### src/rtl/lsu_pkg.sv
// Shared definitions for the load/store unit: RV32 width codes and FSM state encodings.
// Kept in one package so the decode stage can reuse the same encodings.
package lsu_pkg;

    localparam logic [2:0] F3_B  = 3'd0;
    localparam logic [2:0] F3_H  = 3'd1;
    localparam logic [2:0] F3_W  = 3'd2;
    localparam logic [2:0] F3_BU = 3'd4;
    localparam logic [2:0] F3_HU = 3'd5;

    typedef enum logic [1:0] {
        IDLE  = 2'd0,
        READ  = 2'd1,
        WRITE = 2'd2,
        RESP  = 2'd3
    } lsu_state_t;

endpackage

### src/rtl/lsu_lane.sv
// Byte/halfword lane handling: extracts and extends load data, and merges store data
// into an existing word for read-modify-write. Purely combinational.
module lsu_lane
    import lsu_pkg::*;
(
    input  logic [2:0]  funct3,
    input  logic [1:0]  lane,
    input  logic [31:0] word,
    input  logic [31:0] wdata,
    output logic [31:0] load_data,
    output logic [31:0] merged
);

    logic [7:0]  byte_v;
    logic [15:0] half_v;

    always_comb begin
        byte_v    = word[{lane, 3'b000} +: 8];
        half_v    = lane[1] ? word[31:16] : word[15:0];
        load_data = '0;
        merged    = word;
        case (funct3)
            F3_B:    load_data = {{24{byte_v[7]}}, byte_v};
            F3_H:    load_data = {{16{half_v[15]}}, half_v};
            F3_W:    load_data = word;
            F3_BU:   load_data = {24'd0, byte_v};
            F3_HU:   load_data = {16'd0, half_v};
            default: load_data = '0;
        endcase
        case (funct3)
            F3_B, F3_BU: merged[{lane, 3'b000} +: 8] = wdata[7:0];
            F3_H, F3_HU: begin
                if (lane[1]) merged[31:16] = wdata[15:0];
                else         merged[15:0]  = wdata[15:0];
            end
            default:     merged = wdata;
        endcase
    end

endmodule

### src/rtl/lsu.sv
// Load/store unit in front of a single-port RAM with combinational reads.
// One request in flight; sub-word stores are done as read-modify-write.
module lsu
    import lsu_pkg::*;
#(
    parameter int SZ = 4096
) (
    input  logic        clk,
    input  logic        rst,
    input  logic        req_valid,
    output logic        req_ready,
    input  logic        req_we,
    input  logic [2:0]  req_funct3,
    input  logic [31:0] req_addr,
    input  logic [31:0] req_wdata,
    output logic        resp_valid,
    output logic [31:0] resp_rdata,
    output logic        resp_err,
    output logic        mem_w_en,
    output logic [31:0] mem_addr,
    output logic [31:0] mem_data_in,
    input  logic [31:0] mem_data_out,
    output lsu_state_t  dbg_state
);

    // Handshake: a request is accepted on a rising edge where req_valid && req_ready;
    // the response is a single-cycle resp_valid pulse with no backpressure.

    localparam logic [31:0] LAST_WORD = 32'(SZ - 4);

    lsu_state_t  state;
    logic        we_q;
    logic [2:0]  f3_q;
    logic [31:0] addr_q;
    logic [31:0] wdata_q;
    logic [31:0] old_q;
    logic [31:0] rdata_q;
    logic        err_q;

    logic        req_err;
    logic [31:0] lane_word;
    logic [31:0] lane_load;
    logic [31:0] lane_merged;
    logic        mem_access;

    always_comb begin
        req_err = 1'b0;
        case (req_funct3)
            F3_B:    req_err = 1'b0;
            F3_H:    req_err = req_addr[0];
            F3_W:    req_err = |req_addr[1:0];
            F3_BU:   req_err = req_we;
            F3_HU:   req_err = req_we | req_addr[0];
            default: req_err = 1'b1;
        endcase
        if ({req_addr[31:2], 2'b00} > LAST_WORD) req_err = 1'b1;
    end

    // In READ the live RAM word feeds the lanes; in WRITE the captured old word does.
    assign lane_word = (state == READ) ? mem_data_out : old_q;

    lsu_lane u_lane (
        .funct3    (f3_q),
        .lane      (addr_q[1:0]),
        .word      (lane_word),
        .wdata     (wdata_q),
        .load_data (lane_load),
        .merged    (lane_merged)
    );

    always_ff @(posedge clk) begin
        if (rst) begin
            state   <= IDLE;
            we_q    <= 1'b0;
            f3_q    <= '0;
            addr_q  <= '0;
            wdata_q <= '0;
            old_q   <= '0;
            rdata_q <= '0;
            err_q   <= 1'b0;
        end else begin
            case (state)
                IDLE: begin
                    if (req_valid) begin
                        we_q    <= req_we;
                        f3_q    <= req_funct3;
                        addr_q  <= req_addr;
                        wdata_q <= req_wdata;
                        rdata_q <= '0;
                        err_q   <= req_err;
                        if (req_err)                          state <= RESP;
                        else if (req_we && req_funct3 == F3_W) state <= WRITE;
                        else                                   state <= READ;
                    end
                end
                READ: begin
                    if (we_q) begin
                        old_q <= mem_data_out;
                        state <= WRITE;
                    end else begin
                        rdata_q <= lane_load;
                        state   <= RESP;
                    end
                end
                WRITE: state <= RESP;
                RESP: begin
                    rdata_q <= '0;
                    err_q   <= 1'b0;
                    old_q   <= '0;
                    state   <= IDLE;
                end
                default: state <= IDLE;
            endcase
        end
    end

    // Every output is forced quiet while rst is high, so an aborted RMW never writes.
    assign mem_access  = !rst && (state == READ || state == WRITE);
    assign req_ready   = !rst && (state == IDLE);
    assign resp_valid  = !rst && (state == RESP);
    assign resp_rdata  = resp_valid ? rdata_q : '0;
    assign resp_err    = resp_valid & err_q;
    assign mem_w_en    = !rst && (state == WRITE);
    assign mem_addr    = mem_access ? {addr_q[31:2], 2'b00} : '0;
    assign mem_data_in = mem_w_en ? ((f3_q == F3_W) ? wdata_q : lane_merged) : '0;
    assign dbg_state   = rst ? IDLE : state;

endmodule

### config.mk
export PLATFORM = asap7
export DESIGN_NAME = lsu
export DESIGN_NICKNAME = d
export VERILOG_FILES = /design/src/rtl/lsu_pkg.sv /design/src/rtl/lsu_lane.sv /design/src/rtl/lsu.sv
export SDC_FILE = /design/constraint.sdc
export NUM_CORES = 1
export LEC_CHECK = 0
export ABC_AREA = 1
export ABC_CLOCK_PERIOD_IN_PS = 700
export BUFFER_PORTS_ARGS = -buffer_cell BUFx4_ASAP7_75t_R
export CAP_MARGIN = 10
export CORE_UTILIZATION = 40
export CORNER = WC
export CTS_CLUSTER_SIZE = 30
export DETAILED_ROUTE_END_ITERATION = 8
export RECOVER_POWER = 100
export SLEW_MARGIN = 20
export SYNTH_ARGS = -nofsm -noshare
export SYNTH_HDL_FRONTEND = slang
export SYNTH_HIERARCHICAL = 1
export SYNTH_MINIMUM_KEEP_SIZE = 0
export SYNTH_SLANG_ARGS = --single-unit
### constraint.sdc
# times in ps, capacitances in fF
create_clock -name clk -period 700 [get_ports clk]
set_input_delay 140 -clock clk [delete_from_list [all_inputs] [get_ports clk]]
set_output_delay 140 -clock clk [all_outputs]
set_load 2 [all_outputs]
==> impl_results.md, run 1 <==
- Via density: 7.19
- Post-synthesis sequential area ratio: 26.4%
- Setup TNS: -48.9 ps
- GPL Wtd Cong: 0.591
- Outcome: finished with violations
- Clock-pin slew on the worst setup and hold paths: 26 ps
- Pleak: 2560 nW
- Synthesized instance count: 1356
- Critical path arrival: 572 ps
- Synth Register Bits: 135
- # DRC: 0
- Final setup fails: 12
- Final wirelength: 3880 µm
- Fraction of layout cells with a size suffix above 1: 41.1%
- Mapped Area: 149 µm²
- Congestion Overflow GR: 0
- Pre-Repair DR Iteration Count: 4
- Critical path capture point type: primary output
- Clk_skew: 9.13 ps
- Critical Path RT: 560 ps
- Maxcap violations: 0
- Worst Reg-to-Reg Cells: 14
- Hold buffers post-CTS: 0
- CTS tree: done
- Worst Max-Slew Pin Slew: 305 ps
- Num CTS Buffers: 17
- Antenna-violating nets left: 0
- Post-DP Area: 161 µm²
- # IOs: 205
- RSZ-0062 raised after global routing: yes
- Wire per inst: 2.37 µm
- Pin count of the biggest net entering global routing: 93
- Global-route wire length before repair: 5720 µm
- Final Cycle Share: 102%
- Avg Cell Area, Syn: 0.110 µm²
- Commonest non-fill, non-tap cell in the layout: NAND2x1
- Root Driver: BUFx4
- Layout overhead on the synthesized area: 17.7%
- ANT cells: 0
- Most frequent cells in the layout: NAND2x1, BUFx4, DFFHQNx1
- FMAX: 1.41 GHz
- Post-route cell area: 175 µm²
- DR iter-0 viols: 179
- Startpoint types: flop
- CTS Sinks: 135
- Die span in x: 21.3 µm
- Cell Pwr Density: 4160 nW/µm²
- Compound-Gate Fraction of Synth Area: 30.0%
- Vias in the first global route: 10.5k
- Worst hold slack: 59.2 ps
- Largest family of logic cells by synthesized area: compound AO/OA/AOI/OAI gates
- Max Transition Viols Final: 0
- Later-pin clock latency in the skew report: 129 ps
- NumNets Final: 1585
- DIE AREA: 454 µm²
- CTS Buffer Depth: 2
- Starting Density: 40.3%
- Die Y: 21.3 µm
- Overall routing resource usage: 10.0%
- IO buf count: 202
- WS Path Type: flop to primary output
- Post-synthesis simple-gate area fraction: 28.1%
- Failing checks: setup timing
- Max IR drop VDD: 1810 µV
- Tmin final: 712 ps
- Adder-Cell Fraction of Synth Area: 0%
- Final Hold Fails: 0
- Std cell rows: 71
- Hold Crit Depth: 2
- H-tree depth: 4
- Yosys cell types: 31
- Rel. slew slack: 4.83%
- YS warnings: 33
- Worst Hold Class: primary input to flop
- Core area: 370 µm²
- Setup ws final: -11.7 ps
- Via count: 11.8k
- Post-DP HPWL: 2830 µm
- XOR/XNOR Fraction of Synth Area: 0%
- CP Max Fanout: 17
## final cells by class
type | instances | area [µm²]
Clock inverter | 10 | 1.40
Timing Repair Buffer | 302 | 30.7
Inverter | 163 | 7.92
Fill cell | 2052 | 194
Multi-Input combinational cell | 861 | 87.3
Clock buffer | 22 | 4.51
Tie cell | 2 | 0.0875
Tap cell | 142 | 4.14
Sequential cell | 135 | 39.4
## registers in the layout (all words and copies together), names as in the netlist
name	cells
rdata_q	32
err_q	1
wdata_q	32
state	2
old_q	32
we_q	1
f3_q	3
addr_q	32
## per-layer routing
layer | up-vias | wire length, µm | GRT usage, %
M5 | 0 | 144 | 2.89
M6 | 0 | 0 | 0
M2 | 6332 | 1550 | 23.2
M4 | 138 | 333 | 3.33
M7 | - | 0 | 0
M1 | 4631 | - | -
M3 | 666 | 1860 | 19.6
## per-stage QoR
step | setup WS [ps] | cells | total power (W) | util, %
finish | -11.7 | 1637 | 0.000731 | 47.5
global route | -34.3 | 1637 | 0.000754 | 47.5
CTS | -13.9 | 1596 | 0.000722 | 46.4
detailed placement | 75.7 | 1537 | 0.000518 | 43.7
global placement | 77.2 | 1537 | 0.000517 | 43.7
floorplan | 45.3 | 1357 | 0.000480 | -
## cells in the mapped netlist (all sizes together)
cell type | count | area [µm²]
OA21 | 109 | 11.1
OR2 | 1 | 0.0875
OA22 | 1 | 0.146
NAND2 | 227 | 20.6
TIELO | 1 | 0.0437
INV | 163 | 7.36
AND3 | 69 | 6.04
AND4 | 1 | 0.102
AOI22 | 30 | 4.37
AO32 | 32 | 3.73
AOI211 | 5 | 0.875
OA211 | 56 | 6.53
OR4 | 10 | 1.02
AO21 | 67 | 5.86
NOR2 | 106 | 9.33
OR3 | 6 | 0.525
NAND3 | 5 | 0.802
OAI21 | 41 | 4.78
AND2 | 32 | 3.38
BUF | 196 | 15.6
AOI21 | 63 | 7.35
DFFHQN | 135 | 39.4
## what timing repair did
| item | 4_1_cts | 5_1_grt |
|---|---|---|
| resized for setup | 97 | 39 |
| cloned | 1 | 2 |
| pin swaps | 22 | 45 |
| setup buffers | 26 | 37 |
| setup endpoints to repair | 64 | 95 |
## power by group
part	internal, W	switching [W]
Sequential	0.000215	0.0000118
Clock	0.000112	0.0000809
Combinational	0.000135	0.000173
Total	0.000463	0.000265
## worst paths after layout
| check | from | endpoint | slack (ps) |
|---|---|---|---|
| setup / recovery | state[0] | mem_data_in[25] | -12 |
| hold / removal | req_wdata[11] | wdata_q[11] | 59 |
| setup reg to reg | state[1] | rdata_q[13] | 37 |
| hold reg to reg | addr_q[29] | addr_q[29] | 81 |
## worst max-delay path, stage by stage, from the launching register on
cell and delay (ps):
DFFHQNx1 100, INVx2 29, BUFx6f 41, AND3x1 52, AO21x2 43, INVx2 19, OAI21x1 23, AOI22x1 26
NAND2x1 27, OA211x2 41, BUFx4 37
## cell families after synthesis
logic type | count (synthesis)
AOI/OAI and AO/OA | 404
other | 1
buffers and inverters | 359
DFF | 135
and+or+nand+nor | 457
Note: power is estimated with default switching activity, not from simulation.
==> run 2: changes to the inputs <==
--- a/config.mk
+++ b/config.mk
@@ -11,6 +11,7 @@
 export CAP_MARGIN = 10
 export CORE_UTILIZATION = 40
 export CORNER = WC
+export CTS_BUF_LIST = BUFx8_ASAP7_75t_R
 export CTS_CLUSTER_SIZE = 30
 export DETAILED_ROUTE_END_ITERATION = 8
 export RECOVER_POWER = 100
==> impl_results.md, run 2 (synthesized netlist as in run 1, its figures left out) <==
- Outcome: finished with violations
- Failing checks: slew limit
- Post-route cell area: 168 µm²
- Via count: 11.4k
- # DRC: 0
- CTS tree: done
- # IOs: 205
- Starting Density: 40.3%
- Pre-Repair DR Iteration Count: 4
- Clock-pin slew on the worst setup and hold paths: 27 ps
- Later-pin clock latency in the skew report: 93 ps
- ANT cells: 0
- Fin util: 45.5%
- Via density: 7.21
- NumNets Final: 1528
- Worst Reg-to-Reg Cells: 10
- Die span in x: 21.3 µm
- CTS Buffer Depth: 2
- Congestion Overflow GR: 0
- RSZ-0062 raised after global routing: yes
- Num CTS Buffers: 17
- Pleak: 2350 nW
- CP Max Fanout: 39
- CTS Sinks: 135
- Rel. slew slack: -0.379%
- Max Transition Viols Final: 14
- Core area: 370 µm²
- Root Driver: BUFx8
- Fraction of layout cells with a size suffix above 1: 37.6%
- Die Y: 21.3 µm
- H-tree depth: 4
- Critical path capture point type: primary output
- Most frequent cells in the layout: NAND2x1, BUFx4, INVx1
- FMAX: 1.46 GHz
- Post-DP Area: 161 µm²
- Hold Path Sink: addr_q[29]
- Clk_skew: 6.86 ps
- Global-route wire length before repair: 5660 µm
- Clk network pwr share: 22.9%
- Final setup fails: 0
- WS Path Type: flop to primary output
- Cell Pwr Density: 4000 nW/µm²
- IO buf count: 202
- Std cell rows: 71
- Final Cycle Share: 97.8%
- Setup ws final: 15.4 ps
- Worst R2R End: rdata_q[12]
- Maxcap violations: 0
- Startpoint types: flop
- GPL Wtd Cong: 0.591
- DIE AREA: 454 µm²
- Part of the power in combinational logic: 43.4%
- Wire per inst: 2.41 µm
- Hold Crit Depth: 1
- DP Worst Slack: 75.7 ps
- Final Hold Fails: 0
- Commonest non-fill, non-tap cell in the layout: NAND2x1
- Critical path arrival: 545 ps
- Vias in the first global route: 10.4k
- Overall routing resource usage: 9.95%
- Layout overhead on the synthesized area: 12.7%
- Antenna-violating nets left: 0
- Final wirelength: 3800 µm
- Internal reg-to-reg setup slack: 84 ps
- Max IR drop VDD: 1510 µV
- FF-to-FF Start: state[1]
- Critical Path RT: 560 ps
- Part of the power in registers: 33.8%
- Internal Pwr Total: 0.000414 W
- Psw: 0.000257 W
- Sw Ratio: 38.1%
- Post-DP HPWL: 2830 µm
- Tmin final: 685 ps
- Worst Hold Class: flop to flop
- Critical hold path startpoint: addr_q[29]
- Pin count of the biggest net entering global routing: 93
- Worst Max-Slew Pin Slew: 321 ps
- DR iter-0 viols: 201
==> run 2: layer usage <==
| metal | share of wire, % | track usage [%] | vias up | wire length [µm] |
|---|---|---|---|---|
| M1 | - | - | 4517 | - |
| M2 | 40 | 23.2 | 6098 | 1530 |
| M3 | 48 | 19.4 | 642 | 1810 |
| M4 | 8.5 | 3.11 | 128 | 324 |
| M5 | 3.5 | 2.87 | 0 | 133 |
| M6 | 0 | 0 | 0 | 0 |
| M7 | 0 | 0 | - | 0 |
==> run 2: worst max-delay path, cell delays in order, from the launching register on <==
cell and delay [ps]:
DFFHQNx2 101, BUFx10 57, AND3x1 42, AO21x2 51, INVx1 26, OAI21x1 22, AOI22x1 29, NAND2x1 21
OA211x2 49, BUFx4 45
==> run 2: power by group through the flow <==
stage | clock network, W | registers (W) | logic [W]
4_1_cts | 0.000156 | 0.000227 | 0.000287
5_1_grt | 0.000162 | 0.000228 | 0.000306
2_1_floorplan | 0 | 0.000232 | 0.000248
6_report | 0.000154 | 0.000227 | 0.000292
3_5_place_dp | 0 | 0.000233 | 0.000285
3_3_place_gp | 0 | 0.000233 | 0.000284
==> run 2: stage by stage <==
step	power (W)	TNS, ps	cells	hold WS [ps]
global route	0.000696	-3.23	1580	83.3
detailed placement	0.000518	0	1537	81.4
finish	0.000673	0	1580	81.3
CTS	0.000670	-9.71	1569	81.9
floorplan	0.000480	0	1357	78.9
global placement	0.000517	0	1537	80.8
==> run 2: worst max path at each step <==
stage	slack, ps	cells after the start	endpoint	start
after global routing	-2	9	mem_data_in[25]	state[1]
after global placement	77	11	mem_data_in[23]	state[1]
final	15	9	mem_data_in[25]	state[1]
after floorplan	45	14	rdata_q[20]	state[1]
after CTS	-6	10	mem_data_in[23]	state[0]
after detailed placement	76	11	mem_data_in[23]	state[1]
==> run 2: cell type report <==
class	instances	area (µm²)
clock buffers	18	3.15
clock inverters	14	1.66
fillers	2071	201
inverters	163	7.70
multi-input cells	861	87.1
flip-flops and latches	135	39.4
well taps	142	4.14
tie cells	2	0.0875
repair buffers	245	24.8
==> run 2: repair_timing <==
action | CTS | global route
setup buffers | 0 | 8
endpoints found under the setup margin | 32 | 43
cloned | 0 | 1
pin swaps | 0 | 6
hold buffers | 0 | 0
resized for setup | 22 | 35
==> run 3: changes to the inputs <==
--- a/config.mk
+++ b/config.mk
@@ -7,13 +7,13 @@
 export LEC_CHECK = 0
 export ABC_AREA = 1
 export ABC_CLOCK_PERIOD_IN_PS = 700
-export BUFFER_PORTS_ARGS = -buffer_cell BUFx4_ASAP7_75t_R
 export CAP_MARGIN = 10
 export CORE_UTILIZATION = 40
 export CORNER = WC
 export CTS_BUF_LIST = BUFx8_ASAP7_75t_R
 export CTS_CLUSTER_SIZE = 30
 export DETAILED_ROUTE_END_ITERATION = 8
+export DONT_BUFFER_PORTS = 1
 export RECOVER_POWER = 100
 export SLEW_MARGIN = 20
 export SYNTH_ARGS = -nofsm -noshare
==> impl_results.md, run 3 (synthesized netlist as in run 1, its figures left out) <==
- Later-pin clock latency in the skew report: 96 ps
- Pleak: 1770 nW
- Layout overhead on the synthesized area: -1.47%
- Die Y: 21.3 µm
- Fin cells: 1375
- Critical Path RT: 560 ps
- Critical path arrival: 557 ps
- Vias in the first global route: 9682
- CTS Buffer Depth: 2
- Worst Hold Class: primary input to flop
- Starting Density: 40.3%
- Hold buffers post-CTS: 0
- Wire per inst: 2.86 µm
- Global-route wire length before repair: 5710 µm
- Std cell rows: 71
- Congestion Overflow GR: 0
- Final wirelength: 3930 µm
- Tmin final: 697 ps
- DR iter-0 viols: 270
- H-tree depth: 4
- Maxcap violations: 0
- Fraction of layout cells with a size suffix above 1: 25.5%
- Core area: 370 µm²
- Startpoint types: flop
- Max Transition Viols Final: 176
- Pre-Repair DR Iteration Count: 4
- CTS tree: done
- # IOs: 205
- Final Hold Fails: 0
- Via count: 10.8k
- NumNets Final: 1323
- ANT cells: 0
- Pin count of the biggest net entering global routing: 77
- Antenna-violating nets left: 0
- Die span in x: 21.3 µm
- Critical path capture point type: primary output
- CP Max Fanout: 64
- Worst Max-Slew Pin Slew: 411 ps
- Pwr Total: 0.000657 W
- FMAX: 1.43 GHz
- Rel. slew slack: -28.6%
- WS Path Type: flop to primary output
- Num CTS Buffers: 17
- Overall routing resource usage: 10.3%
- Commonest non-fill, non-tap cell in the layout: NAND2x1
- Clk_skew: 8.37 ps
- Most frequent cells in the layout: NAND2x1, INVx1, DFFHQNx1
- Root Driver: BUFx8
- CTS Sinks: 135
- GPL Wtd Cong: 0.612
- Post-DP HPWL: 2940 µm
- DIE AREA: 454 µm²
- Fin util: 39.7%
- Max IR drop VDD: 1470 µV
- IO buf count: 0
- Inst Count DP: 1340
- Final setup fails: 0
- Clock-pin slew on the worst setup and hold paths: 29 ps
- Outcome: finished with violations
- Failing checks: slew limit
- # DRC: 0
- Cell Pwr Density: 4470 nW/µm²
- Via density: 7.87
- Setup TNS: 0 ps
- Final Cycle Share: 99.6%
run 3: critical path, cell delays in order, from the launching register on:
cell and delay, ps:
DFFHQNx1 86, INVx3 22, BUFx8 68, NAND2x1 91
AND2x2 52, OAI21x1 16, NAND2x1 33, OA211x2 50
run 3: repair_timing:
item                       CTS  global route
hold endpoints to repair     0             0
setup endpoints to repair   17            28
gates resized for setup      4            22
setup buffers                2             1
run 3: final cells by class:
class	instances	area, µm²
Multi-Input combinational cell	861	86.8
Tap cell	142	4.14
Tie cell	2	0.0875
Clock inverter	13	1.98
Sequential cell	135	39.4
Inverter	163	7.51
Fill cell	1910	223
Clock buffer	19	3.32
Timing Repair Buffer	40	3.66
run 3: stage by stage:
step	hold slack (ps)	worst slack, ps	area, µm²
final	44.8	2.80	147
after global routing	32.9	-2.08	147
after CTS	32.8	0.167	147
after floorplan	78.9	45.3	149
after global placement	80.9	92.4	141
after detailed placement	81.3	84.5	141
run 3: power by group:
group	internal (W)	total (W)	leakage (nW)	switching [W]
sequential	0.000215	0.000227	362	0.0000115
clock	0.0000816	0.000165	86.8	0.0000829
combinational	0.000101	0.000266	1320	0.000163
total	0.000398	0.000657	1770	0.000258
run 3: per-layer routing:
| metal | part of all wire (%) | up-vias | GRT usage, % | wire length [µm] |
|---|---|---|---|---|
| M7 | 0 | - | 0 | 0 |
| M4 | 12 | 147 | 5.37 | 479 |
| M3 | 46 | 715 | 19.6 | 1820 |
| M2 | 37 | 5844 | 22.4 | 1460 |
| M5 | 4.3 | 2 | 3.13 | 169 |
| M1 | - | 4107 | - | - |
| M6 | 0 | 0 | 0 | 0 |
run 3: final timing paths:
path | startpoint | endpoint | slack, ps | cells past startpoint
worst max-delay path | addr_q[1] | mem_data_in[29] | 3 | 7
worst min-delay path | rst | rdata_q[1] | 45 | 1
worst max register to register | state[0] | rdata_q[15] | 38 | 7
worst min register to register | addr_q[29] | addr_q[29] | 81 | 1
